===== src/rtl/pex8311_lbus_pkg.sv =====
// Shared constants for the PEX8311 C-mode local-bus target: FSM state
// encoding, the read data returned when an access times out, and the
// default timeout length.
package pex8311_lbus_pkg;

  localparam logic [1:0] ST_IDLE = 2'd0;
  localparam logic [1:0] ST_REQ  = 2'd1;
  localparam logic [1:0] ST_RDY  = 2'd2;
  localparam logic [1:0] ST_TURN = 2'd3;

  localparam logic [31:0] LBUS_TMO_DATA        = 32'hDEAD_BEEF;
  localparam int          LBUS_TIMEOUT_CYC_DEF = 255;

endpackage


===== src/rtl/pex8311_lbus_tmo.sv =====
// Access timeout counter. Cleared on every entry into the request state,
// counts while the request is outstanding, and flags expiry during the
// TIMEOUT_CYC-th request cycle so the sequencer can abandon the access on
// that same edge.
module pex8311_lbus_tmo
  import pex8311_lbus_pkg::*;
#(
  parameter int TIMEOUT_CYC = LBUS_TIMEOUT_CYC_DEF
) (
  input  logic clk,
  input  logic rst_n,
  input  logic load,
  input  logic run,
  output logic expire
);

  localparam int CW = $clog2(TIMEOUT_CYC + 1);

  logic [CW-1:0] cnt;

  assign expire = run && (cnt == CW'(TIMEOUT_CYC - 1));

  // Count request cycles; restart on request entry, hold once expired.
  always_ff @(posedge clk or negedge rst_n) begin
    if (!rst_n) begin
      cnt <= '0;
    end else if (load) begin
      cnt <= '0;
    end else if (run && !expire) begin
      cnt <= cnt + CW'(1);
    end else begin
      cnt <= cnt;
    end
  end

endmodule


===== src/rtl/pex8311_lbus_target.sv =====
// PEX8311 C-mode local-bus target sequencer.
// Turns PEX8311 master cycles (ADS_N / BLAST_N / LWR) into a single
// outstanding REG_REQ/REG_ACK handshake and paces every data beat with one
// READY_N low cycle.
// Write data is sampled on the same edge that raises REG_REQ (the ADS edge
// for the first beat, the READY edge for later beats), so REG_WDATA is
// already stable when an ACK arrives in the first request cycle.
// Optional feature: define PEX8311_LBUS_TIMEOUT_EN to abandon an access whose
// REG_ACK has not arrived within TIMEOUT_CYC request cycles.
module pex8311_lbus_target
  import pex8311_lbus_pkg::*;
#(
  parameter int ADDR_W      = 8,
  parameter int TIMEOUT_CYC = LBUS_TIMEOUT_CYC_DEF
) (
  input  logic              CLK,
  input  logic              nRST,
  input  logic              LRESET_N,
  input  logic [31:0]       LA,
  input  logic [31:0]       LD_I,
  output logic [31:0]       LD_O,
  output logic              LD_OE,
  input  logic [3:0]        LBE_N,
  input  logic              ADS_N,
  input  logic              BLAST_N,
  input  logic              LWR,
  output logic              READY_N,
  output logic              REG_REQ,
  output logic              REG_WE,
  output logic [ADDR_W-1:0] REG_ADDR,
  output logic [31:0]       REG_WDATA,
  output logic [3:0]        REG_BE,
  input  logic              REG_ACK,
  input  logic [31:0]       REG_RDATA,
  output logic              ERR_ADS,
  output logic              TMO_ERR
);

  logic [1:0] state;
  logic       tmo_expire;

  // Only the word-address bits of LA are decoded.
  logic unused_la;
  assign unused_la = ^{LA[31:ADDR_W+2], LA[1:0]};

`ifdef PEX8311_LBUS_TIMEOUT_EN
  logic tmo_load;
  logic tmo_run;

  // The counter restarts whenever a new request is about to be raised.
  assign tmo_load = ((state == ST_IDLE) && !ADS_N) || ((state == ST_RDY) && BLAST_N);
  assign tmo_run  = (state == ST_REQ);

  pex8311_lbus_tmo #(
    .TIMEOUT_CYC (TIMEOUT_CYC)
  ) u_tmo (
    .clk    (CLK),
    .rst_n  (nRST),
    .load   (tmo_load),
    .run    (tmo_run),
    .expire (tmo_expire)
  );
`else
  logic [31:0] unused_tmo_cyc;
  assign unused_tmo_cyc = 32'(TIMEOUT_CYC);
  assign tmo_expire     = 1'b0;
`endif

  // Bus sequencer: IDLE -> REQ -> RDY -> (REQ for next beat | TURN) -> IDLE.
  always_ff @(posedge CLK or negedge nRST) begin
    if (!nRST) begin
      state     <= ST_IDLE;
      LD_O      <= 32'h0000_0000;
      LD_OE     <= 1'b0;
      READY_N   <= 1'b1;
      REG_REQ   <= 1'b0;
      REG_WE    <= 1'b0;
      REG_ADDR  <= '0;
      REG_WDATA <= 32'h0000_0000;
      REG_BE    <= 4'h0;
      ERR_ADS   <= 1'b0;
      TMO_ERR   <= 1'b0;
    end else if (!LRESET_N) begin
      // Local reset abandons whatever is in flight; a late ACK is then
      // ignored because IDLE never looks at REG_ACK.
      state   <= ST_IDLE;
      LD_OE   <= 1'b0;
      READY_N <= 1'b1;
      REG_REQ <= 1'b0;
      ERR_ADS <= 1'b0;
      TMO_ERR <= 1'b0;
    end else begin
      ERR_ADS <= !ADS_N && (state != ST_IDLE);
      TMO_ERR <= 1'b0;
      case (state)
        ST_IDLE: begin
          if (!ADS_N) begin
            state    <= ST_REQ;
            REG_REQ  <= 1'b1;
            REG_WE   <= LWR;
            REG_ADDR <= LA[ADDR_W+1:2];
            REG_BE   <= ~LBE_N;
            if (LWR) begin
              REG_WDATA <= LD_I;
            end else begin
              REG_WDATA <= REG_WDATA;
            end
          end else begin
            state <= ST_IDLE;
          end
        end
        ST_REQ: begin
          if (REG_ACK) begin
            state   <= ST_RDY;
            REG_REQ <= 1'b0;
            READY_N <= 1'b0;
            LD_OE   <= !REG_WE;
            if (!REG_WE) begin
              LD_O <= REG_RDATA;
            end else begin
              LD_O <= LD_O;
            end
          end else if (tmo_expire) begin
            state   <= ST_RDY;
            REG_REQ <= 1'b0;
            READY_N <= 1'b0;
            LD_OE   <= !REG_WE;
            TMO_ERR <= 1'b1;
            if (!REG_WE) begin
              LD_O <= LBUS_TMO_DATA;
            end else begin
              LD_O <= LD_O;
            end
          end else begin
            state <= ST_REQ;
          end
        end
        ST_RDY: begin
          READY_N <= 1'b1;
          LD_OE   <= 1'b0;
          if (!BLAST_N) begin
            state <= ST_TURN;
          end else begin
            // Burst continues at the next word; the address wraps naturally.
            state    <= ST_REQ;
            REG_REQ  <= 1'b1;
            REG_ADDR <= REG_ADDR + ADDR_W'(1);
            REG_BE   <= ~LBE_N;
            if (REG_WE) begin
              REG_WDATA <= LD_I;
            end else begin
              REG_WDATA <= REG_WDATA;
            end
          end
        end
        ST_TURN: begin
          state <= ST_IDLE;
        end
        default: begin
          state   <= ST_IDLE;
          REG_REQ <= 1'b0;
          READY_N <= 1'b1;
          LD_OE   <= 1'b0;
        end
      endcase
    end
  end

endmodule


===== config.mk =====
export PLATFORM = ihp-sg13g2
export DESIGN_NAME = pex8311_lbus_target
export DESIGN_NICKNAME = d
export VERILOG_FILES = /design/src/rtl/pex8311_lbus_pkg.sv /design/src/rtl/pex8311_lbus_tmo.sv /design/src/rtl/pex8311_lbus_target.sv
export SDC_FILE = /design/constraint.sdc
export NUM_CORES = 1
export LEC_CHECK = 0
export ABC_AREA = 1
export BUFFER_PORTS_ARGS = -buffer_cell sg13g2_buf_2
export CAP_MARGIN = 20
export CORE_ASPECT_RATIO = 0.75
export CORE_UTILIZATION = 23
export DETAILED_ROUTE_END_ITERATION = 7
export GPL_ROUTABILITY_DRIVEN = 0
export PLACE_DENSITY = 0.46
export SYNTH_ARGS = -nofsm -noshare
export SYNTH_HDL_FRONTEND = slang
export SYNTH_SLANG_ARGS = --single-unit

===== constraint.sdc =====
create_clock -name CLK -period 1.23 [get_ports CLK]
set_clock_uncertainty 0.05 [all_clocks]
set_input_delay 0.3075 -clock CLK [delete_from_list [all_inputs] [get_ports CLK]]
set_output_delay 0.3075 -clock CLK [all_outputs]
set_load 0.02 [all_outputs]

=== Yosys cells after proc, flatten, opt, wreduce, memory -nomap -nowiden ===
Cells that the tools add are included.

* Logic and storage cells: 67
* Bits in registers: 83

* Bitwise logic cells: 3
* Reductions and logical operators: 12
* Mux-type cells: 29
* $add $sub $neg: 1
* Equality and inequality tests: 12

{| class="wikitable"
|+ Operators by type and width
! operator !! number
|-
| 32-bit two-way mux || 6
|-
| 32-bit one-hot mux with 2 select lines || 1
|-
| 8-bit two-way mux || 2
|-
| 8-bit one-hot mux with 2 select lines || 1
|-
| 4-bit AND reduction || 3
|-
| 1-bit two-way mux || 9
|-
| 3-bit inequality test, second input constant || 3
|-
| 8-bit by 1-bit adder with 8-bit output, second input constant || 1
|-
| 4-bit two-way mux || 2
|-
| 2-bit inequality test, second input constant || 4
|-
| 2-bit one-hot mux with 4 select lines || 1
|-
| 4-bit one-hot mux with 2 select lines || 1
|-
| 2-bit two-way mux || 3
|-
| 6-bit AND reduction || 1
|-
| 2-bit == test, second input constant || 2
|-
| 4-bit by 1-bit inequality test with 1-bit output, second input constant || 1
|-
| 4-bit inverter || 1
|-
| 1-bit one-hot mux with 2 select lines || 2
|-
| 2-bit nonzero test || 2
|-
| 3-bit by 1-bit inequality test with 1-bit output, second input constant || 1
|-
| 1-bit one-hot mux with 3 select lines || 1
|-
| 3-bit AND reduction || 1
|-
| 2-bit by 1-bit == test with 1-bit output, second input constant || 1
|-
| 1-bit logical NOT || 2
|-
| 4 further kinds || 5
|}

=== Longest topological paths before layout ===
Gate-level depths: netlist (run 1).

* Depth in word-level cells: 4
* Depth in mapped cells: 10

=== Worst setup path before layout (run 1) ===
OpenSTA, ideal clock, no wires.

* Path kind: input to register
* Start: in REG_ACK
* End: reg LD_O[10]
* Setup slack: -0.035 ns
* Cell stages on the path: 6
* Data arrival time: 1.093 ns
* Cells stage by stage: inv_1 -> nor3_1 -> inv_1 -> nor3_2 -> buf_8 -> mux2_1

* Cells in the longest elaborated chain, start to end: 1

{| class="wikitable"
|+ RTL lines
! item !! RTL line !! source
|-
| start: declaration || pex8311_lbus_target.sv:33 || <nowiki>input logic REG_ACK,</nowiki>
|-
| 4-bit AND reduction (no line) || -- ||
|-
| end signal: assignment || pex8311_lbus_target.sv:73 || <nowiki>LD_O <= 32'h0000_0000;</nowiki>
|-
| end signal: assignment || pex8311_lbus_target.sv:119 || <nowiki>LD_O <= REG_RDATA;</nowiki>
|-
| end signal: assignment || pex8311_lbus_target.sv:121 || <nowiki>LD_O <= LD_O;</nowiki>
|-
| end: declaration || pex8311_lbus_target.sv:21 || <nowiki>output logic [31:0] LD_O,</nowiki>
|}

No other way between the ends.
A chain may end at the register's enable or synchronous reset.

=== Final worst setup path (run 1) ===
* Start: reg state[0]
* End: reg REG_WDATA[2]

* Cells in the longest elaborated chain, start to end: 3

{| class="wikitable"
|+ RTL lines
! item !! RTL line !! source
|-
| start: declaration || pex8311_lbus_target.sv:39 || <nowiki>logic [1:0] state;</nowiki>
|-
| start signal: assignment || pex8311_lbus_target.sv:72 || <nowiki>state <= ST_IDLE;</nowiki>
|-
| start signal: assignment || pex8311_lbus_target.sv:86 || <nowiki>state <= ST_IDLE;</nowiki>
|-
| start signal: assignment || pex8311_lbus_target.sv:98 || <nowiki>state <= ST_REQ;</nowiki>
|-
| 2-bit == test / 2-bit logical NOT (equally long branches) || pex8311_lbus_target.sv:95 || <nowiki>case (state)</nowiki>
|-
| 2-bit inequality test (no line) / 2-bit nonzero test (equally long branches) || -- ||
|-
| 6-bit AND reduction (no line) || -- ||
|-
| end signal: assignment || pex8311_lbus_target.sv:79 || <nowiki>REG_WDATA <= 32'h0000_0000;</nowiki>
|-
| end signal: assignment || pex8311_lbus_target.sv:104 || <nowiki>REG_WDATA <= LD_I;</nowiki>
|-
| end signal: assignment || pex8311_lbus_target.sv:106 || <nowiki>REG_WDATA <= REG_WDATA;</nowiki>
|-
| end: declaration || pex8311_lbus_target.sv:31 || <nowiki>output logic [31:0] REG_WDATA,</nowiki>
|}

Parallel ways exist; a longest one is shown, timed or not.

==> impl_metrics.py, run 1 <==
metrics = {
    "outcome": {
        "status": "finished, violations left",
        "violations": "fanout limit",
    },
    "floorplan": {
        "tap_cells": 0,
        "die_h_um": 176.9,
        "rows": 37,
        "initial_utilization_pct": 23.40,
        "die_area_um2": 39650,
        "ios": 189,
        "die_x_um": 224.2,
        "core-area_um2": 26380,
    },
    "critical_path": {
        "critPathLaunchType": "register",
        "critPathArrivalTime_ns": 1.28,
        "path_class": "register to register",
        "worstPathMaxFanout": 8,
        "reg2reg_setup_slack_ns": 0.08,
        "setup.worst_path.end_class": "register",
        "crit_required_ns": 1.36,
    },
    "timing": {
        "drv_fanout": 1,
        "holdWs_ns": 0.09111,
        "rsz0062_at_grt": "true",
        "min_period_over_period_pct": 93.58,
        "layout_setup_ws_ns": 0.07897,
        "relSlewSlack_pct": 93.04,
        "fmax_mhz": 868.8,
        "finalCriticalPeriod_ns": 1.151,
        "setup_violations": 0,
        "hold_violations": 0,
        "slew_violations": 0,
        "worst_slew_pin_slew_ns": 0.1744,
        "tns_ns": 0,
    },
    "global_route": {
        "grt_pass1_wl_um": 20870,
        "grt_start_max_net_pins": 17,
        "first_global_vias": 2999,
        "globalRouteOverflowTotal": 0,
        "antenna_found_initial": 0,
        "track_usage_pct": 4.808,
    },
    "routing": {
        "drt-total-wl_um": 14020,
        "wl_metal4_um": 59,
        "first_pass_iters": 4,
        "drtIter0Drc": 79,
        "wl_metal3_um": 6507,
        "drt-metal2-wl_um": 7453,
        "vias": 2533,
        "wl_per_cell_um": 29.03,
        "ant_nets": 0,
        "avgViaCountPerCell": 5.244,
        "dr.max_layer_used": "Metal4",
        "drc_errors": 0,
    },
    "power": {
        "vdd_drop_max_uv": 9921,
        "total_power_mw": 10.24,
        "p_leak_nw": 1156,
        "cellPowerDensity_nw_per_um2": 1137,
    },
    "clock_tree": {
        "numCtsBuffers": 17,
        "cts_tree": "built",
        "hold_buffers": 0,
        "cts_buffer_depth": 2,
        "cts.reportedPaths.clkPinSlew_ns": 0.03,
        "clk_latency_ns": 0.30,
        "clockRootBuffer": "buf_8",
        "cts_max_level": 4,
        "clkSinkCount": 83,
    },
    "finish": {
        "fill_cells": 1704,
        "stdcell_area_um2": 9007,
        "area_delta_synth_final_pct": 45.91,
        "finalNetCount": 579,
        "final_layout_size_suffix_gt1_share_pct": 45.76,
        "diodes": 0,
    },
    "place": {
        "place_hpwl_um": 11210,
        "placed_area_um2": 8103,
        "io_buffer_count": 163,
        "dp_slack_ns": -0.08200,
    },
    "synthesis": {
        "avgSynthCellArea_um2": 24.69,
        "syn_inst": 250,
        "yosys-top-cells-area": "dfrbpq_1 66%, mux2_1 19%, nand2_1 2.4%",
        "synth_fp_nets": 357,
        "yosys-top-cells-count": "83 x dfrbpq_1, 64 x mux2_1, 20 x nand2_1",
        "yosys_warnings": 1,
        "yosysTopAreaCellShare_pct": 65.87,
        "ys_ff_latch": 83,
        "seq_area_frac_synth_pct": 65.87,
        "ys.flop_type": "dfrbpq_1",
        "yosysMostFrequentCell": "dfrbpq_1",
        "synth.distinct_cells": 22,
        "syn_area_um2": 6173,
        "synth_top_area_cell": "dfrbpq_1",
    },
    "min_path": {
        "hold_class": "primary input to register",
    },
    "flow_run": {
        "cap_violations": 0,
    },
}
[sequential cells by signal, summed over array words and instances, names as in the netlist]
name	count
ERR_ADS	1
REG_WE	1
LD_O	32
READY_N	1
state	2
REG_REQ	1
LD_OE	1
REG_ADDR	8
REG_WDATA	32
REG_BE	4
[logic make-up (layout without fill, tap and decap cells)]
family	after synthesis	in the layout	share of synthesized area [%]
DFF	83	83	65.87
muxes	64	64	18.81
and+or+nand+nor	46	46	6.232
AOI/OAI and AO/OA	29	29	4.407
buffers and inverters	27	260	4.556
other	1	1	0.1176
[metal layers]
metal   global-route usage, %  vias up
Metal3                  8.320        8
Metal2                  11.23     1149
Metal5                      0        -
Metal4                      0        0
Metal1                      -     1376
[final timing paths]
kind	depth (start not counted)	start	end
hold reg to reg	2	REG_BE[3]	REG_BE[3]
hold / removal	2	LBE_N[3]	REG_BE[3]
max in group asynchronous	3	nRST	LD_O[12]
min in group asynchronous	1	nRST	REG_ADDR[3]
setup reg to reg	8	state[0]	REG_WDATA[2]
setup / recovery	8	state[0]	REG_WDATA[2]
[power by group]
part           switching [mW]  internal [mW]
combinational            1.09           1.08
clock                   0.907           1.98
sequential              0.303           4.88
total                    2.30           7.94
[through the flow]
step | utilization (%) | instances
after floorplan | - | 250
after global placement | 30.71 | 449
after detailed placement | 30.71 | 449
after CTS | 33.92 | 480
after global routing | 34.14 | 483
final | 34.14 | 483
[worst max-delay path, stage by stage, from the launching register on]
cell and delay, ns:
dfrbpq_2 0.20, buf_1 0.08, nor2_1 0.06, nand3_1 0.16
inv_4 0.05, nand2_2 0.09, buf_4 0.12, buf_16 0.09
mux2_1 0.12
[layout by cell type (no fill, tap or decap), types with 9 or more instances in the layout]
master | synthesis | layout
buf_2 | 0 | 173
buf_16 | 0 | 17
a21oi_1 | 13 | 13
mux2_1 | 64 | 64
o21ai_1 | 12 | 12
dfrbpq_1 | 83 | 82
inv_1 | 15 | 27
buf_1 | 3 | 19
nand2_1 | 20 | 19
nor2_1 | 9 | 9
buf_8 | 6 | 15
[area by class of cell]
class / count / area (um^2) / area share (%)
tie cells: 1 / 7.258 / 0.08058
clock buffers: 17 / 749.3 / 8.320
inverters: 17 / 105.2 / 1.168
clock inverters: 13 / 70.76 / 0.7857
flip-flops and latches: 83 / 4068 / 45.17
repair buffers: 213 / 2170 / 24.09
multi-input cells: 139 / 1836 / 20.39
[repair_timing]
action                                 CTS  global route
setup buffers                            1             3
setup endpoints to repair               27            69
pin swaps                                1             2
resized for setup                        3             8
endpoints found under the hold margin    0             0
Power figures use the tool's default switching activity.
==> inputs of run 2 (changes only) <==
CTS_BUF_LIST = sg13g2_buf_4   (was not set)
==> run 2 against run 1 <==
The run still ends with fanout limit unresolved. Maximum frequency increased by 0.28%. Non-clock buffer count decreased by 1. Combinational power about the same. Register-to-register slack about the same. Global-route usage about the same. Clock power decreased by 59%. Die area unchanged. Hold slack improved by 0.0054 ns. First-iteration DRC count increased by 10%. Utilization decreased by 2.0 points. Critical path type unchanged. Critical endpoint is now REG_WDATA[19].
==> impl_metrics.py, run 2 (same netlist as run 1, synthesis figures left out) <==
metrics = {
    "outcome": {
        "status": "finished, violations left",
        "violations": "fanout limit",
    },
    "finish": {
        "final_layout_size_suffix_gt1_share_pct": 46.06,
        "layout_common_cells": "173 x buf_2, 81 x dfrbpq_1, 64 x mux2_1",
        "finalNetCount": 578,
        "fill_cells": 1745,
        "stdcell_area_um2": 8481,
        "area_delta_synth_final_pct": 37.39,
        "reg_top3": "LD_O: 32 flops, REG_WDATA: 32 flops, REG_ADDR: 8 flops",
        "finalNonFillerCells": 482,
        "post-route-util_pct": 32.14,
        "diodes": 0,
        "layout_commonest_cell": "buf_2",
    },
    "critical_path": {
        "crit_required_ns": 1.36,
        "critPathArrivalTime_ns": 1.28,
        "worstPathMaxFanout": 5,
        "reg2reg_setup_slack_ns": 0.08,
        "critPathLaunchType": "register",
        "path_class": "register to register",
        "setup.worst_path.end_class": "register",
        "r2r.worst_path.cells": 8,
    },
    "clock_tree": {
        "clkSinkCount": 83,
        "hold_buffers": 0,
        "cts_tree": "built",
        "cts_max_level": 4,
        "clockRootBuffer": "buf_4",
        "clk_latency_ns": 0.29,
        "cts_buffer_depth": 2,
        "numCtsBuffers": 17,
        "cts.reportedPaths.clkPinSlew_ns": 0.05,
    },
    "floorplan": {
        "initial_utilization_pct": 23.40,
        "tap_cells": 0,
        "die_x_um": 224.2,
        "die_area_um2": 39650,
        "rows": 37,
        "die_h_um": 176.9,
        "ios": 189,
        "core-area_um2": 26380,
    },
    "min_path": {
        "whs_path_depth": 2,
        "hold_class": "primary input to register",
    },
    "routing": {
        "first_pass_iters": 4,
        "wl_metal4_um": 81,
        "wl_metal3_um": 6618,
        "ant_nets": 0,
        "drtIter0Drc": 87,
        "drt-metal2-wl_um": 7346,
        "drt-total-wl_um": 14050,
        "wl_per_cell_um": 29.14,
        "vias": 2537,
        "avgViaCountPerCell": 5.263,
        "drc_errors": 0,
    },
    "timing": {
        "holdWs_ns": 0.09655,
        "layout_setup_ws_ns": 0.08220,
        "drv_fanout": 1,
        "tns_ns": 0,
        "relSlewSlack_pct": 93.90,
        "setup_violations": 0,
        "hold_violations": 0,
        "finalCriticalPeriod_ns": 1.148,
        "min_period_over_period_pct": 93.32,
        "slew_violations": 0,
        "fmax_mhz": 871.2,
        "worst_slew_pin_slew_ns": 0.1529,
    },
    "power": {
        "p_leak_nw": 1171,
        "cellPowerDensity_nw_per_um2": 1005,
        "vdd_drop_max_uv": 17440,
        "total_power_mw": 8.522,
    },
    "global_route": {
        "antenna_found_initial": 0,
        "gr-usage-metal3_pct": 8.508,
        "grt_pass1_wl_um": 20850,
        "grt_start_max_net_pins": 17,
        "first_global_vias": 2983,
        "globalRouteOverflowTotal": 0,
        "track_usage_pct": 4.798,
        "use_metal2_pct": 10.93,
        "top_usage_layer": "Metal2",
        "use_metal4_pct": 0,
    },
    "flow_run": {
        "cap_violations": 0,
    },
    "place": {
        "place_hpwl_um": 11210,
        "dp_slack_ns": -0.08200,
        "placedCellCount": 449,
        "placed_area_um2": 8103,
        "io_buffer_count": 163,
    },
}
run 2: worst paths after layout:
path | from | end
worst min-delay path | LBE_N[3] | REG_BE[3]
max in group asynchronous | nRST | LD_O[12]
worst min register to register | REG_BE[3] | REG_BE[3]
worst max-delay path | state[0] | REG_WDATA[19]
worst max register to register | state[0] | REG_WDATA[19]
min in group asynchronous | nRST | REG_ADDR[3]
run 2: critical path: stages (launching register included):
cell	delay [ns]
dfrbpq_2	0.21
buf_1	0.08
nor2_1	0.06
nand3_1	0.16
inv_4	0.05
nand2_2	0.08
buf_4	0.11
buf_4	0.09
mux2_1	0.14
run 2: area by class of cell:
type / instances / area [um^2] / area share [%]
clock buffers: 17 / 246.8 / 2.910
clock inverters: 13 / 70.76 / 0.8344
inverters: 17 / 105.2 / 1.241
multi-input cells: 139 / 1836 / 21.65
flip-flops and latches: 83 / 4070 / 47.99
tie cells: 1 / 7.258 / 0.08558
repair buffers: 212 / 2145 / 25.29
run 2: metal layers:
| layer | vias to the layer above | share of wire (%) |
|---|---|---|
| Metal5 | - | 0 |
| Metal4 | 0 | 0.58 |
| Metal3 | 12 | 47 |
| Metal2 | 1147 | 52 |
| Metal1 | 1378 | - |
run 2: power by group:
| part | switching (mW) | internal, mW |
|---|---|---|
| Sequential | 0.304 | 4.86 |
| Combinational | 1.09 | 1.07 |
| Clock | 0.653 | 0.536 |
| Total | 2.05 | 6.47 |
run 2: what timing repair did:
action                                  4_1_cts  5_1_grt
pin swaps                                     0        2
resized for setup                             2        8
setup buffers                                 0        3
endpoints found under the setup margin       30       67
==> inputs of run 3 (changes only) <==
BUFFER_PORTS_ARGS = not set   (was -buffer_cell sg13g2_buf_2)
DONT_BUFFER_PORTS = 1   (was not set)
PLACE_DENSITY = 0.37   (was 0.46)
==> run 3 against run 2 <==
The flow still finishes with violations (fanout limit). Wire length fell by 8.4%. Clock power barely moved. Via count fell by 21%. Maximum frequency fell by 0.93%. Setup slack got worse by 0.011 ns. First-iteration DRC count fell by 5.7%. Sequential cell count did not move. Non-clock buffer count fell by 174. Critical path depth rose by 2. Sequential share of layout area rose by 11 points. Count of clock-buffer cells in the layout did not move. Largest cell class unchanged.
==> impl_metrics.py, run 3 (same netlist as run 1, synthesis figures left out) <==
metrics = {
    "finish": {
        "finalNonFillerCells": 308,
        "multi_input_area_um2": 1836,
        "reg_top3": "LD_O: 32 flops, REG_WDATA: 32 flops, REG_ADDR: 8 flops",
        "layout_common_cells": "81 x dfrbpq_1, 64 x mux2_1, 27 x inv_1",
        "area_delta_synth_final_pct": 10.96,
        "finalNetCount": 404,
        "diodes": 0,
        "post-route-util_pct": 25.96,
        "regArea_um2": 4070,
        "layout_commonest_cell": "dfrbpq_1",
        "fill_cells": 1765,
        "final_layout_size_suffix_gt1_share_pct": 13.31,
    },
    "outcome": {
        "status": "finished, violations left",
        "violations": "fanout limit",
    },
    "flow_run": {
        "cap_violations": 0,
    },
    "global_route": {
        "grt_pass1_wl_um": 18500,
        "first_global_vias": 2266,
        "grt_start_max_net_pins": 84,
        "globalRouteOverflowTotal": 0,
        "track_usage_pct": 4.409,
        "antenna_found_initial": 0,
    },
    "clock_tree": {
        "cts.reportedPaths.clkPinSlew_ns": 0.05,
        "clk_latency_ns": 0.29,
        "cts_tree": "built",
        "cts_max_level": 4,
        "cts_buffer_depth": 2,
        "clockRootBuffer": "buf_4",
        "clkSinkCount": 83,
        "numCtsBuffers": 17,
    },
    "critical_path": {
        "worstPathMaxFanout": 8,
        "setup.worst_path.end_class": "register",
        "crit_path_cell_trace": "inv_4, nand2_2, nor2_1, inv_1, nand3_1, buf_4, buf_4, buf_1, nand2_1, o21ai_1",
        "critPathLaunchType": "register",
        "path_class": "register to register",
        "crit_required_ns": 1.34,
        "critPathArrivalTime_ns": 1.27,
        "critPathSlowestCell": "dfrbpq_2",
        "crit_top_cell": "buf_4",
        "critical-path-max-stage-delay_ns": 0.22,
    },
    "floorplan": {
        "initial_utilization_pct": 23.40,
        "core-area_um2": 26380,
        "ios": 189,
        "die_area_um2": 39650,
        "rows": 37,
        "die_h_um": 176.9,
        "die_x_um": 224.2,
        "tap_cells": 0,
    },
    "timing": {
        "hold_violations": 0,
        "fmax_mhz": 863.2,
        "relSlewSlack_pct": 92.52,
        "finalCriticalPeriod_ns": 1.159,
        "min_period_over_period_pct": 94.19,
        "setup_violations": 0,
        "drv_fanout": 1,
        "slew_violations": 0,
        "worst_slew_pin_slew_ns": 0.1875,
        "tns_ns": 0,
    },
    "power": {
        "cellPowerDensity_nw_per_um2": 1143,
        "p_leak_nw": 1260,
        "vdd_drop_max_uv": 7869,
        "total_power_mw": 7.829,
    },
    "routing": {
        "avgViaCountPerCell": 6.481,
        "first_pass_iters": 5,
        "drtIter0Drc": 82,
        "dr.max_layer_used": "Metal5",
        "drt-metal2-wl_um": 6107,
        "drt-total-wl_um": 12870,
        "wl_metal3_um": 6702,
        "drc_errors": 0,
        "vias": 1996,
        "wl_per_cell_um": 41.78,
        "ant_nets": 0,
        "wl_metal4_um": 55,
    },
    "place": {
        "placedCellCount": 271,
        "place_hpwl_um": 9683,
        "io_buffer_count": 0,
    },
    "min_path": {
        "hold_class": "primary input to asynchronous set/reset pin",
    },
}
## run 3: cell count changes in the layout (fill, tap and decap cells not counted), sizes merged
cell,delta
buf,-179
dlygate4sd3,+5
## run 3: report_power, final
group / internal [mW] / switching, mW
sequential: 4.88 / 0.933
clock: 0.537 / 0.667
combinational: 0.535 / 0.281
total: 5.95 / 1.88
## run 3: critical path: cells and delay by family, from the launching register on
kind	cells	cell delay, ns
AOI/OAI and AO/OA	1	0.05
buffers and inverters	5	0.47
DFF	1	0.22
and+or+nand+nor	4	0.24
## run 3: metrics by stage
stage / setup slack, ns / hold WS [ns] / instance area [um^2]
after floorplan: 0.01187 / 0.2796 / 6182
after global placement: -0.01284 / 0.2533 / 6403
after detailed placement: -0.03771 / 0.2613 / 6403
after CTS: 0.007048 / 0.004720 / 6737
after global routing: -0.00005063 / 0.01381 / 6849
final: 0.07146 / 0.06632 / 6849
## run 3: final cells by class
type	count	area share, %
Timing Repair Buffer	38	7.497
Clock buffer	17	3.603
Sequential cell	83	59.42
Inverter	17	1.536
Multi-Input combinational cell	139	26.81
Tie cell	1	0.1060
Clock inverter	13	1.033
## run 3: metal layers
layer,vias to the layer above,global-route usage (%)
Metal1,1024,-
Metal2,959,9.326
Metal4,4,0
Metal3,9,8.363
Metal5,-,0
## run 3: final timing paths
check                      cells past startpoint           end  slack, ns  startpoint
setup / recovery                              10     REG_BE[3]       0.07    state[0]
hold / removal                                 0      LD_O[14]       0.07        nRST
setup reg to reg                              10     REG_BE[3]       0.07    state[0]
hold reg to reg                                2        REG_WE       0.29      REG_WE
max in group asynchronous                      0  REG_WDATA[5]       0.99        nRST
min in group CLK                               2       REG_REQ       0.07    LRESET_N
## run 3: timing repair
action,in CTS,in global routing
endpoints found under the setup margin,8,19
hold buffers,0,5
setup buffers,1,1
resized for setup,1,5
hold endpoints to repair,0,5
